[src/rtl/beam_scan_controller.sv]
// Closed-loop beam steering: sweeps all 32 delay settings, measures mean |sum|
// per direction, steers to the loudest one, holds, then re-scans.
module beam_scan_controller #(
    parameter int unsigned SETTLE_FRAMES = 4,
    parameter int unsigned LOG_FRAMES    = 6,
    parameter int unsigned HOLD_FRAMES   = 1024
) (
    input  logic                     clk,
    input  logic                     rst,
    input  logic                     lr_clk,
    input  logic                     enable,
    input  logic signed [21:0]       sample_in,
    output logic [4:0]               delay_select,
    output logic [4:0]               best_dir,
    output logic                     best_valid,
    output logic                     scanning,
    output logic [22+LOG_FRAMES-1:0] peak_energy
);
    localparam int unsigned ACCW       = 22 + LOG_FRAMES;
    localparam int unsigned ACC_FRAMES = 1 << LOG_FRAMES;
    localparam int unsigned MAX_SA     = (SETTLE_FRAMES > ACC_FRAMES) ? SETTLE_FRAMES : ACC_FRAMES;
    localparam int unsigned MAXC       = (MAX_SA > HOLD_FRAMES) ? MAX_SA : HOLD_FRAMES;
    localparam int unsigned CW         = (MAXC > 1) ? $clog2(MAXC) : 1;

    localparam logic [CW-1:0] SETTLE_LAST = CW'(SETTLE_FRAMES - 1);
    localparam logic [CW-1:0] ACC_LAST    = CW'(ACC_FRAMES - 1);
    localparam logic [CW-1:0] HOLD_LAST   = CW'(HOLD_FRAMES - 1);

    typedef enum logic [1:0] {IDLE, SETTLE, ACCUM, HOLD} state_t;

    state_t            state_q, state_d;
    logic              lr_q;
    logic [4:0]        idx_q, idx_d;
    logic [CW-1:0]     cnt_q, cnt_d;
    logic [ACCW-1:0]   acc_q, acc_d;
    logic [ACCW-1:0]   run_max_q, run_max_d;
    logic [4:0]        run_idx_q, run_idx_d;
    logic [4:0]        best_dir_q, best_dir_d;
    logic [ACCW-1:0]   peak_q, peak_d;
    logic              best_valid_q, best_valid_d;
    logic [4:0]        dsel_q, dsel_d;
    logic              scanning_q, scanning_d;

    logic              strobe;
    logic [21:0]       mag;
    logic [ACCW-1:0]   sum;
    logic              win;
    logic [ACCW-1:0]   new_max;
    logic [4:0]        new_idx;

    assign strobe  = lr_clk & ~lr_q;
    // Two's-complement negate of -2^21 wraps to bit pattern 2^21, which is the right magnitude.
    assign mag     = sample_in[21] ? unsigned'(-sample_in) : unsigned'(sample_in);
    assign sum     = acc_q + ACCW'(mag);
    assign win     = sum > run_max_q;
    assign new_max = win ? sum : run_max_q;
    assign new_idx = win ? idx_q : run_idx_q;

    always_comb begin
        state_d      = state_q;
        idx_d        = idx_q;
        cnt_d        = cnt_q;
        acc_d        = acc_q;
        run_max_d    = run_max_q;
        run_idx_d    = run_idx_q;
        best_dir_d   = best_dir_q;
        peak_d       = peak_q;
        best_valid_d = best_valid_q;

        if (!enable) begin
            state_d = IDLE;
        end else begin
            case (state_q)
                IDLE: begin
                    state_d   = SETTLE;
                    idx_d     = '0;
                    cnt_d     = '0;
                    run_max_d = '0;
                    run_idx_d = '0;
                end
                SETTLE: if (strobe) begin
                    if (cnt_q == SETTLE_LAST) begin
                        state_d = ACCUM;
                        cnt_d   = '0;
                        acc_d   = '0;
                    end else begin
                        cnt_d = cnt_q + CW'(1);
                    end
                end
                ACCUM: if (strobe) begin
                    if (cnt_q == ACC_LAST) begin
                        run_max_d = new_max;
                        run_idx_d = new_idx;
                        cnt_d     = '0;
                        if (idx_q != 5'd31) begin
                            idx_d   = idx_q + 5'd1;
                            state_d = SETTLE;
                        end else begin
                            state_d      = HOLD;
                            best_dir_d   = new_idx;
                            peak_d       = new_max;
                            best_valid_d = 1'b1;
                        end
                    end else begin
                        acc_d = sum;
                        cnt_d = cnt_q + CW'(1);
                    end
                end
                HOLD: if (strobe) begin
                    if (cnt_q == HOLD_LAST) begin
                        state_d   = SETTLE;
                        idx_d     = '0;
                        cnt_d     = '0;
                        run_max_d = '0;
                        run_idx_d = '0;
                    end else begin
                        cnt_d = cnt_q + CW'(1);
                    end
                end
                default: state_d = IDLE;
            endcase
        end

        // Outputs are derived from the next state so they register in step with it.
        dsel_d     = '0;
        scanning_d = 1'b0;
        case (state_d)
            IDLE:          dsel_d = best_valid_d ? best_dir_d : 5'd0;
            SETTLE, ACCUM: begin
                dsel_d     = idx_d;
                scanning_d = 1'b1;
            end
            HOLD:          dsel_d = best_dir_d;
            default:       dsel_d = '0;
        endcase
    end

    always_ff @(posedge clk) begin
        if (rst) begin
            state_q      <= IDLE;
            lr_q         <= 1'b0;
            idx_q        <= '0;
            cnt_q        <= '0;
            acc_q        <= '0;
            run_max_q    <= '0;
            run_idx_q    <= '0;
            best_dir_q   <= '0;
            peak_q       <= '0;
            best_valid_q <= 1'b0;
            dsel_q       <= '0;
            scanning_q   <= 1'b0;
        end else begin
            state_q      <= state_d;
            lr_q         <= lr_clk;
            idx_q        <= idx_d;
            cnt_q        <= cnt_d;
            acc_q        <= acc_d;
            run_max_q    <= run_max_d;
            run_idx_q    <= run_idx_d;
            best_dir_q   <= best_dir_d;
            peak_q       <= peak_d;
            best_valid_q <= best_valid_d;
            dsel_q       <= dsel_d;
            scanning_q   <= scanning_d;
        end
    end

    assign delay_select = dsel_q;
    assign best_dir     = best_dir_q;
    assign best_valid   = best_valid_q;
    assign scanning     = scanning_q;
    assign peak_energy  = peak_q;

endmodule

[config.mk]
export PLATFORM = ihp-sg13g2
export DESIGN_NAME = beam_scan_controller
export DESIGN_NICKNAME = d
export VERILOG_FILES = /design/src/rtl/beam_scan_controller.sv
export SDC_FILE = /design/constraint.sdc
export NUM_CORES = 1
export LEC_CHECK = 0
export BUFFER_PORTS_ARGS = -buffer_cell sg13g2_buf_2
export CAP_MARGIN = 5
export CORE_ASPECT_RATIO = 1.2
export CORE_MARGIN = 20
export CORE_UTILIZATION = 35
export CTS_CLUSTER_SIZE = 7
export DETAILED_ROUTE_END_ITERATION = 6
export GPL_ROUTABILITY_DRIVEN = 0
export PLACE_DENSITY_LB_ADDON = 0.15
export SLEW_MARGIN = 5
export SYNTH_ARGS = -nofsm -noshare
export SYNTH_HDL_FRONTEND = slang
export SYNTH_SLANG_ARGS = --single-unit
[constraint.sdc]
create_clock -name clk -period 4.6 [get_ports clk]
set_clock_uncertainty 0.15 [all_clocks]
set_input_delay 0.46 -clock clk [delete_from_list [all_inputs] [get_ports clk]]
set_output_delay 0.46 -clock clk [all_outputs]
set_load 0.01 [all_outputs]
==> results of run 1 <==
[power by group through the flow]
stage	clock network, mW	registers, mW	logic, mW
after detailed placement	0	1.42	0.273
after floorplan	0	1.42	0.228
after global routing	1.54	1.40	0.308
after global placement	0	1.42	0.272
after CTS	1.48	1.40	0.275
final	1.46	1.40	0.277
[routing by layer]
| metal | wire, um | global-route usage | up-vias | part of all wire |
|---|---|---|---|---|
| Metal4 | 1840 | 0.00112 | 6 | 0.034 |
| Metal2 | 28600 | 0.210 | 5794 | 0.53 |
| Metal5 | 53 | 0.000282 | - | 0.00099 |
| Metal3 | 23000 | 0.127 | 291 | 0.43 |
| Metal1 | - | - | 6462 | - |
[kinds of logic (layout without fill, tap and decap cells)]
family                    Yosys count  after routing  share of synthesized area
buffers and inverters             317            364                      0.130
xor gates and xnor gates           78             78                     0.0509
AOI/OAI and AO/OA                 411            411                      0.191
muxes                              10             10                    0.00815
and+or+nand+nor                   852            852                      0.358
DFF                               119            119                      0.262
other                               1            119                   0.000326
[worst register-to-register path, stage delays in order, from the launching register on]
cell,delay (ns)
dfrbpq_1,0.24
inv_1,0.06
a221oi_1,0.22
nor3_1,0.09
or4_1,0.27
a21o_1,0.23
a21o_1,0.24
nor2_1,0.26
o21ai_1,0.11
a22oi_1,0.26
a221oi_1,0.16
a221oi_1,0.31
and4_1,0.24
nor4_2,0.06
or4_1,0.29
buf_2,0.20
a221oi_1,0.22
or3_1,0.13
[placed cells by master (no fill, tap or decap), types with 43 or more instances in the layout]
cell      synthesis  final
nand2_1         142    142
a21oi_1         108    108
buf_2            40     83
xnor2_1          51     51
a22oi_1          52     52
nor2_1          194    194
dfrbpq_1        119    119
o21ai_1         163    163
inv_1            62     71
buf_1           168    154
nand3_1          83     83
tiehi             1    119
and2_1           52     52
nand2b_1         47     47
nor3_1           61     61
nand4_1          43     43
[synthesized netlist by cell type, types with 12 or more instances]
master	n	share of area
nor2_1	194	0.063
buf_1	168	0.055
o21ai_1	163	0.066
nand2_1	142	0.046
dfrbpq_1	119	0.26
a21oi_1	108	0.044
nand3_1	83	0.034
inv_1	62	0.015
nor3_1	61	0.025
a22oi_1	52	0.025
and2_1	52	0.021
xnor2_1	51	0.033
nand2b_1	47	0.019
nand4_1	43	0.021
a221oi_1	42	0.027
buf_2	40	0.016
nand3b_1	40	0.023
nor2b_1	37	0.015
nor4_1	36	0.018
buf_4	29	0.019
xor2_1	27	0.018
and3_1	26	0.015
a21o_1	23	0.013
a21oi_2	23	0.015
or3_1	22	0.013
or2_1	18	0.0073
or4_1	16	0.010
and4_1	15	0.0098
nor4_2	14	0.014
buf_8	12	0.013
[final cells by class]
type                       count  area [um2]  share of cell area
clock inverter                 9        49.0             0.00203
tie                          119         864              0.0358
multi-input combinational   1351       13500               0.561
inverter                      62         337              0.0140
clock buffer                  49        1500              0.0623
timing repair buffer         244        2010              0.0833
sequential                   119        5830               0.242
[flip-flops by register name, indices dropped and copies added (netlist names)]
register,cells
scanning,1
peak_energy,28
acc_q,28
delay_select,5
run_max_q,28
run_idx_q,5
best_valid,1
idx_q,5
lr_q,1
state_q,2
cnt_q,10
best_dir,5
[final timing paths]
kind / startpoint / endpoint / slack, ns / cells after the start
worst max-delay path: sample_in[0] / run_max_q[7] / 0.45 / 21
worst min-delay path: lr_clk / lr_q / 0.11 / 2
worst max register to register: acc_q[0] / run_max_q[7] / 0.75 / 17
worst min register to register: peak_energy[13] / peak_energy[13] / 0.17 / 2
[stage by stage]
stage / hold WS [ns] / power (mW) / util / std cells
4_1_cts: 0.0829 / 3.16 / 0.386 / 1953
3_5_place_dp: 0.162 / 1.69 / 0.361 / 1895
3_3_place_gp: 0.154 / 1.69 / 0.361 / 1895
2_1_floorplan: 0.140 / 1.64 / - / 1906
6_report: 0.112 / 3.15 / 0.386 / 1953
5_1_grt: 0.0756 / 3.25 / 0.386 / 1953
==> run summary, run 1 <==
Critical path
- **CP max-delay cell** nor4_2
- **type of the worst setup path** in2reg
- **type of element capturing the critical path** flip-flop
- **data required time of the critical path** 4.71 ns
- **number of buffer and inverter instances along the worst setup path** 5
- **critical path arrival** 4.25 ns
- **maximum fanout encountered on the critical timing path** 8
- **largest stage delay on the critical path** 0.32 ns
- **nature of the critical path startpoint** input port
- **most used cell, CP** a221oi_1
- **list of cells traversed by the critical path** buf_2 -> nor4_2 -> buf_1 -> buf_1 -> nand2_1 -> a221oi_1 -> nand2_2 -> nor3_2 -> a21oi_2 -> buf_1 -> a21oi_1 -> nor2_1 -> a22oi_1 -> a221oi_1 -> a221oi_1 -> and4_1 -> nor4_2 -> or4_1 -> buf_2 -> a221oi_1 -> or3_1
- **cell family with most CP delay** simple AND/OR/NAND/NOR gates

Detailed routing
- **routed length per placed instance** 27.4 um
- **vias** 12553
- **Vias/cell** 6.43
- **Total Routed Length** 53.5 mm
- **number of detailed-route iterations in the first pass** 5
- **Detail Route Antenna Nets** 0
- **DRC Markers** 0
- **Starting DRT DRC Count** 672

Power and ir drop
- **Peak VDD IR** 0.00411 V
- **share of total power consumed by net switching** 0.195
- **NetSw** 0.612 mW
- **internal portion of total power** 2.53 mW
- **Pwr per Cell Area** 130 nW/um2
- **Clock power frac** 0.465
- **proportion of power drawn by flip-flops and latches** 0.447
- **leakage power** 2480 nW
- **share of total power in combinational logic** 0.088

Timing
- **final worst setup slack** 0.453 ns
- **number of max-fanout violations in the final report** 1
- **unrepaired setup endpoints after global routing** no
- **Worst Max-Slew Pin Slew** 0.627 ns
- **# setup viols final** 0
- **setup TNS** 0 ns
- **portion of the clock cycle consumed by the worst path in the final layout** 0.901
- **Final Hold Fails** 0
- **final number of max-transition violations** 0
- **Worst slew margin** 0.750
- **Peak Freq** 241 MHz
- **minimum clock period after layout** 4.15 ns

Worst hold path
- **worst min-delay path class** in2reg

Clock network
- **number of buffers created by CTS** 49
- **deepest clock path buffer count** 3
- **CTS sink count** 119
- **post-cts gate resize count** 0
- **clock insertion delay at the later pin of the skew report** 0.37 ns
- **Post-CTS Setup Bufs** 0
- **clock slew seen by the registers of the worst setup and hold paths** 0.02 ns
- **post-cts hold buffer count** 0
- **CTS tree** built
- **Clk Tree Root Cell** buf_8
- **H-tree lvl count** 5

Floorplan
- **Core ar.** 62600 um2
- **Chip Height** 316 um
- **Tap Cells** 0
- **I/O pin cnt** 66
- **DIE AREA** 85500 um2
- **die width** 270 um
- **Initial Util** 0.356
- **standard-cell rows** 72

Cells and area
- **post-synthesis to final-layout area growth** 8.35%
- **ratio of cells with drive above 1 in the final layout** 0.0932
- **fill cell total of the finished layout** 4177
- **final std cell area, no fill** 24100 um2
- **final antenna diode count** 0
- **layout net count** 1972

GRT
- **overall global routing resource usage** 0.0823
- **vias in the first global route** 12404
- **maximum number of pins on one net before global-route repair** 17
- **wire length of the first global-routing pass** 82.9 mm
- **total overflow reported by the global router** 0
- **initial antenna violation count** 0

Logic synthesis
- **flip-flop and latch count after synthesis** 119
- **post-synthesis sequential area ratio** 0.262
- **Netlist Area Pre-Place** 22300 um2
- **commonest register cell after synthesis** dfrbpq_1
- **total of warnings raised by yosys** 1
- **count of different cell masters after synthesis** 37
- **Post-Syn Area per Cell** 12.5 um2
- **instance count of the mapped netlist** 1788

Place
- **Detailed Place HPWL** 43.3 mm
- **post-detailed-placement cell area** 22600 um2
- **port buffer count** 65
- **DP Worst Slack** 0.133 ns

Run status
- **status** finished, violations left
- **violations in the final reports** fanout limit

Flow run
- **max-cap violations** 0

No activity file was read; power rests on OpenSTA's default activity.
==> run 2: changes to the inputs <==
--- a/config.mk
+++ b/config.mk
@@ -5,7 +5,7 @@
 export SDC_FILE = /design/constraint.sdc
 export NUM_CORES = 1
 export LEC_CHECK = 0
-export BUFFER_PORTS_ARGS = -buffer_cell sg13g2_buf_2
+export BUFFER_PORTS_ARGS = -buffer_cell sg13g2_buf_1
 export CAP_MARGIN = 5
 export CORE_ASPECT_RATIO = 1.2
 export CORE_MARGIN = 20
==> run 2 against run 1 <==
The run still ends with fanout limit unresolved. Utilization is 0.28 points lower. Largest power group unchanged. Critical endpoint is now run_max_q[15]. Critical path type unchanged. Routed wire length fell by 0.22%. Final cell count is 0.31% lower. Sequential power about the same. Via count grew 1.1%. Critical path depth fell by 3. Sequential cell count did not move. Worst setup slack got worse by 0.0098 ns. Highest routed layer unchanged. Sequential share of layout area is 0.18 points higher. Non-clock buffer count down 6. Worst hold slack got worse by 0.0041 ns.
==> run summary, run 2 (same netlist as run 1, synthesis figures left out) <==
Run status
- **status** finished, violations left, unchanged
- **violations in the final reports** fanout limit, unchanged

Floorplan
- **standard-cell rows** 72, unchanged
- **Chip Height** 316 um, unchanged
- **Initial Util** 0.356, unchanged
- **Tap Cells** 0, unchanged
- **Core ar.** 62600 um2, unchanged
- **die width** 270 um, unchanged
- **DIE AREA** 85500 um2, unchanged
- **I/O pin cnt** 66, unchanged

Cells and area
- **sequential cell area** 5830 um2, unchanged
- **final antenna diode count** 0, unchanged
- **fill cell total of the finished layout** 4184, was 4177
- **most frequent cells in the layout** buf_1, nor2_1, o21ai_1, was nor2_1, o21ai_1, buf_1
- **post-synthesis to final-layout area growth** 7.56%, was 8.35%
- **layout net count** 1966, was 1972
- **most common cell after layout, fill and taps aside** buf_1, was nor2_1
- **multi-input logic area** 13500 um2, unchanged
- **Final Util** 0.383, was 0.386
- **ratio of cells with drive above 1 in the final layout** 0.0550, was 0.0932

Critical path
- **type of the worst setup path** in2reg, unchanged
- **largest stage delay on the critical path** 0.43 ns, was 0.32 ns
- **list of cells traversed by the critical path** buf_1 -> nor4_1 -> nand3_1 -> a221oi_1 -> xnor2_1 -> nor4_2 -> nand4_1 -> nand2_1 -> nand3_1 -> xnor2_1 -> xor2_1 -> nand2_1 -> a21o_1 -> or4_1 -> buf_8 -> buf_8 -> a221oi_1 -> or3_1, was buf_2 -> nor4_2 -> buf_1 -> buf_1 -> nand2_1 -> a221oi_1 -> nand2_2 -> nor3_2 -> a21oi_2 -> buf_1 -> a21oi_1 -> nor2_1 -> a22oi_1 -> a221oi_1 -> a221oi_1 -> and4_1 -> nor4_2 -> or4_1 -> buf_2 -> a221oi_1 -> or3_1
- **type of element capturing the critical path** flip-flop, unchanged
- **data required time of the critical path** 4.70 ns, was 4.71 ns
- **number of buffer and inverter instances along the worst setup path** 3, was 5
- **cell family with most CP delay** simple AND/OR/NAND/NOR gates, unchanged
- **critical path arrival** 4.26 ns, was 4.25 ns
- **nature of the critical path startpoint** input port, unchanged
- **CP max-delay cell** nor4_1, was nor4_2
- **maximum fanout encountered on the critical timing path** 8, unchanged

Place
- **port buffer count** 65, unchanged
- **Detailed Place HPWL** 43.3 mm, about the same

Clock network
- **clock slew seen by the registers of the worst setup and hold paths** 0.02 ns, about the same
- **H-tree lvl count** 5, unchanged
- **Clk Tree Root Cell** buf_8, unchanged
- **post-cts gate resize count** 0, unchanged
- **clock insertion delay at the later pin of the skew report** 0.38 ns, was 0.37 ns
- **post-cts hold buffer count** 0, unchanged
- **CTS sink count** 119, unchanged
- **deepest clock path buffer count** 3, unchanged
- **CTS tree** built, unchanged
- **number of buffers created by CTS** 49, unchanged
- **Post-CTS Setup Bufs** 0, unchanged

Power and ir drop
- **leakage power** 2490 nW, was 2480 nW
- **Pwr per Cell Area** 131 nW/um2, was 130 nW/um2
- **power after layout** 3.15 mW, about the same
- **Peak VDD IR** 0.00318 V, was 0.00411 V

Detailed routing
- **number of detailed-route iterations in the first pass** 5, unchanged
- **vias** 12688, was 12553
- **Metal3 wire len** 23.4 mm, was 23.0 mm
- **routed length per placed instance** 27.4 um, about the same
- **DRC Markers** 0, unchanged
- **Detail Route Antenna Nets** 0, unchanged
- **Starting DRT DRC Count** 683, was 672
- **Total Routed Length** 53.4 mm, was 53.5 mm
- **wire length on Metal2** 28.2 mm, was 28.6 mm
- **wire length on Metal4** 1.80 mm, was 1.84 mm
- **Vias/cell** 6.52, was 6.43

Timing
- **worst hold slack across all endpoints** 0.107 ns, was 0.112 ns
- **Worst Max-Slew Pin Slew** 0.472 ns, was 0.627 ns
- **number of max-fanout violations in the final report** 1, unchanged
- **final number of max-transition violations** 0, unchanged
- **Final Hold Fails** 0, unchanged
- **setup TNS** 0 ns, unchanged
- **portion of the clock cycle consumed by the worst path in the final layout** 0.904, was 0.901
- **# setup viols final** 0, unchanged
- **Worst slew margin** 0.812, was 0.750
- **unrepaired setup endpoints after global routing** no, unchanged
- **minimum clock period after layout** 4.16 ns, was 4.15 ns
- **Peak Freq** 241 MHz, about the same

GRT
- **wire length of the first global-routing pass** 82.2 mm, was 82.9 mm
- **total overflow reported by the global router** 0, unchanged
- **initial antenna violation count** 0, unchanged
- **overall global routing resource usage** 0.0818, was 0.0823
- **vias in the first global route** 12284, was 12404
- **maximum number of pins on one net before global-route repair** 17, unchanged

Worst hold path
- **worst min-delay path class** in2reg, unchanged

Flow run
- **max-cap violations** 0, unchanged

run 2: cell types whose count changed in the layout (fill, tap and decap cells not counted):
cell	before	now
buf_1	154	223
buf_4	3	1
buf_8	37	38
buf_2	83	9
run 2: path summary, 6_finish.rpt:
check | cells after the start | slack (ns) | start | endpoint
worst max-delay path | 18 | 0.44 | sample_in[4] | run_max_q[15]
worst min-delay path | 2 | 0.11 | lr_clk | lr_q
worst max register to register | 18 | 0.75 | acc_q[0] | run_max_q[15]
worst min register to register | 2 | 0.16 | peak_energy[24] | peak_energy[24]
run 2: cell type report:
type	instances	share of cell area
inverters	62	0.0141
repair buffers	238	0.0765
clock buffers	49	0.0628
multi-input cells	1351	0.565
clock inverters	9	0.00205
tie cells	119	0.0361
flip-flops and latches	119	0.243
run 2: report_power, final:
part / internal, mW / switching, mW / total (mW)
Clock: 1.04 / 0.425 / 1.46
Combinational: 0.0907 / 0.187 / 0.278
Sequential: 1.40 / 0.000706 / 1.40
Total: 2.53 / 0.613 / 3.15
run 2: per-stage QoR:
stage | std cells | setup WS [ns] | area, um2
finish | 1947 | 0.444 | 24000
CTS | 1947 | 0.508 | 24000
floorplan | 1906 | 0.985 | 23100
global placement | 1889 | 0.147 | 22400
global route | 1947 | 0.200 | 24000
detailed placement | 1889 | 0.124 | 22400
run 2: layer usage:
layer / global-route usage / share of wire / vias to the layer above
Metal1: - / - / 6449
Metal2: 0.207 / 0.53 / 5906
Metal3: 0.127 / 0.44 / 328
Metal4: 0.00179 / 0.034 / 5
Metal5: 0 / 0.00039 / -
==> run 3: changes to the inputs <==
--- a/config.mk
+++ b/config.mk
@@ -7,13 +7,12 @@
 export LEC_CHECK = 0
 export BUFFER_PORTS_ARGS = -buffer_cell sg13g2_buf_1
 export CAP_MARGIN = 5
-export CORE_ASPECT_RATIO = 1.2
+export CORE_ASPECT_RATIO = 0.75
 export CORE_MARGIN = 20
 export CORE_UTILIZATION = 35
 export CTS_CLUSTER_SIZE = 7
 export DETAILED_ROUTE_END_ITERATION = 6
 export GPL_ROUTABILITY_DRIVEN = 0
-export PLACE_DENSITY_LB_ADDON = 0.15
 export SLEW_MARGIN = 5
 export SYNTH_ARGS = -nofsm -noshare
 export SYNTH_HDL_FRONTEND = slang
==> run 3 against run 2 <==
The flow still finishes with violations (fanout limit). Final cell count fell by 0.51%. Clock power rose by 42%. Fmax barely moved. Utilization rose by 0.92 points. Non-clock buffer count fell by 10. Die area rose by 0.15%. Total power rose by 20%. Critical path depth rose by 4. Worst setup slack got worse by 0.0012 ns. Global-route usage fell by 0.16 points.
==> run summary, run 3 (same netlist as run 1, synthesis figures left out) <==
Run status
- **status** finished, violations left, unchanged
- **violations in the final reports** fanout limit, unchanged

Clock network
- **H-tree lvl count** 5, unchanged
- **clock slew seen by the registers of the worst setup and hold paths** 0.02 ns, about the same
- **number of buffers created by CTS** 49, unchanged
- **Post-CTS Setup Bufs** 0, unchanged
- **clock insertion delay at the later pin of the skew report** 0.29 ns, was 0.38 ns
- **post-cts hold buffer count** 0, unchanged
- **CTS sink count** 119, unchanged
- **Clk Tree Root Cell** buf_16, was buf_8
- **post-cts gate resize count** 0, unchanged
- **deepest clock path buffer count** 3, unchanged
- **CTS tree** built, unchanged

Place
- **Detailed Place HPWL** 42.4 mm, was 43.3 mm
- **port buffer count** 65, unchanged

Critical path
- **nature of the critical path startpoint** input port, unchanged
- **critical path arrival** 4.17 ns, was 4.26 ns
- **data required time of the critical path** 4.62 ns, was 4.70 ns
- **type of the worst setup path** in2reg, unchanged
- **type of element capturing the critical path** flip-flop, unchanged
- **maximum fanout encountered on the critical timing path** 8, unchanged

Cells and area
- **most common cell after layout, fill and taps aside** buf_1, unchanged
- **post-synthesis to final-layout area growth** 10.3%, was 7.56%
- **Final Util** 0.392, was 0.383
- **final antenna diode count** 0, unchanged
- **most frequent cells in the layout** buf_1, nor2_1, o21ai_1, unchanged
- **layout net count** 1956, was 1966
- **ratio of cells with drive above 1 in the final layout** 0.0563, was 0.0550

Timing
- **setup TNS** 0 ns, unchanged
- **unrepaired setup endpoints after global routing** no, unchanged
- **Worst Max-Slew Pin Slew** 0.552 ns, was 0.472 ns
- **Worst slew margin** 0.780, was 0.812
- **Final Hold Fails** 0, unchanged
- **minimum clock period after layout** 4.16 ns, about the same
- **number of max-fanout violations in the final report** 1, unchanged
- **# setup viols final** 0, unchanged
- **Peak Freq** 241 MHz, about the same
- **portion of the clock cycle consumed by the worst path in the final layout** 0.904, about the same
- **final number of max-transition violations** 0, unchanged

Worst hold path
- **worst min-delay path class** reg2reg, was in2reg

Power and ir drop
- **Pwr per Cell Area** 153 nW/um2, was 131 nW/um2
- **leakage power** 2500 nW, was 2490 nW
- **Clock power frac** 0.554, was 0.465
- **share of total power consumed by net switching** 0.192, was 0.195
- **internal portion of total power** 3.04 mW, was 2.53 mW
- **NetSw** 0.722 mW, was 0.613 mW
- **share of total power in combinational logic** 0.073, was 0.088
- **proportion of power drawn by flip-flops and latches** 0.374, was 0.447
- **Peak VDD IR** 0.00561 V, was 0.00318 V

Floorplan
- **I/O pin cnt** 66, unchanged
- **standard-cell rows** 57, was 72
- **Initial Util** 0.355, was 0.356
- **Tap Cells** 0, unchanged
- **Core ar.** 62700 um2, was 62600 um2
- **Chip Height** 258 um, was 316 um
- **die width** 331 um, was 270 um
- **DIE AREA** 85600 um2, was 85500 um2

Detailed routing
- **Starting DRT DRC Count** 743, was 683
- **Detail Route Antenna Nets** 0, unchanged
- **routed length per placed instance** 27.5 um, was 27.4 um
- **Vias/cell** 6.61, was 6.52
- **vias** 12802, was 12688
- **number of detailed-route iterations in the first pass** 4, was 5
- **Total Routed Length** 53.3 mm, was 53.4 mm
- **DRC Markers** 0, unchanged
- **wire length on Metal4** 2.26 mm, was 1.80 mm
- **wire length on Metal2** 25.3 mm, was 28.2 mm
- **Metal3 wire len** 25.6 mm, was 23.4 mm

Flow run
- **max-cap violations** 0, unchanged

GRT
- **overall global routing resource usage** 0.0802, was 0.0818
- **maximum number of pins on one net before global-route repair** 17, unchanged
- **wire length of the first global-routing pass** 82.9 mm, was 82.2 mm
- **vias in the first global route** 12579, was 12284
- **total overflow reported by the global router** 0, unchanged
- **initial antenna violation count** 0, unchanged

## run 3: cell types whose count changed in the layout (fill, tap and decap cells not counted), sizes merged
cell  change
buf      -10
## run 3: power groups by stage
| stage | combinational [mW] | sequential [mW] | clock, mW |
|---|---|---|---|
| floorplan | 0.228 | 1.42 | 0 |
| global placement | 0.261 | 1.42 | 0 |
| detailed placement | 0.265 | 1.42 | 0 |
| CTS | 0.267 | 1.41 | 2.09 |
| global route | 0.302 | 1.41 | 2.15 |
| finish | 0.273 | 1.41 | 2.08 |
## run 3: worst paths after layout
path | startpoint | to | slack [ns] | depth (start not counted)
max | sample_in[0] | run_max_q[24] | 0.44 | 22
min | peak_energy[18] | peak_energy[18] | 0.16 | 2
max reg2reg | acc_q[0] | peak_energy[25] | 0.82 | 20
min reg2reg | peak_energy[18] | peak_energy[18] | 0.16 | 2
## run 3: critical path, cell delays in order
cell	delay [ns]
buf_1	0.09
or4_1	0.34
nor4_2	0.31
buf_1	0.22
nor2_1	0.09
a221oi_1	0.29
a21oi_2	0.14
nor4_2	0.16
and4_1	0.21
a221oi_1	0.09
buf_2	0.15
and2_1	0.15
buf_1	0.12
a221oi_1	0.18
a22oi_1	0.13
or3_1	0.22
and3_1	0.13
a22oi_1	0.13
buf_8	0.12
buf_2	0.17
a21oi_2	0.09
or3_1	0.17
## run 3: metal layers
metal	part of all wire	GRT usage	vias up
Metal1	-	-	6420
Metal2	0.47	0.186	5912
Metal3	0.48	0.139	454
Metal4	0.042	0.000661	16
Metal5	0.0022	0	-
## run 3: area by class of cell
cell class	count	area, um2
clock buffers	49	2220
clock inverters	9	49.0
fillers	4010	38100
inverters	62	337
multi-input cells	1351	13500
flip-flops and latches	119	5830
tie cells	119	864
repair buffers	228	1730
## run 3: through the flow
| stage | worst slack [ns] | power (mW) | hold slack [ns] | std cells | instance area, um2 |
|---|---|---|---|---|---|
| 6_report | 0.442 | 3.76 | 0.156 | 1937 | 24600 |
| 5_1_grt | 0.167 | 3.86 | 0.176 | 1937 | 24600 |
| 4_1_cts | 0.516 | 3.76 | 0.163 | 1937 | 24600 |
| 3_5_place_dp | 0.225 | 1.68 | 0.157 | 1879 | 22300 |
| 3_3_place_gp | 0.333 | 1.68 | 0.154 | 1879 | 22300 |
| 2_1_floorplan | 0.985 | 1.64 | 0.140 | 1906 | 23100 |
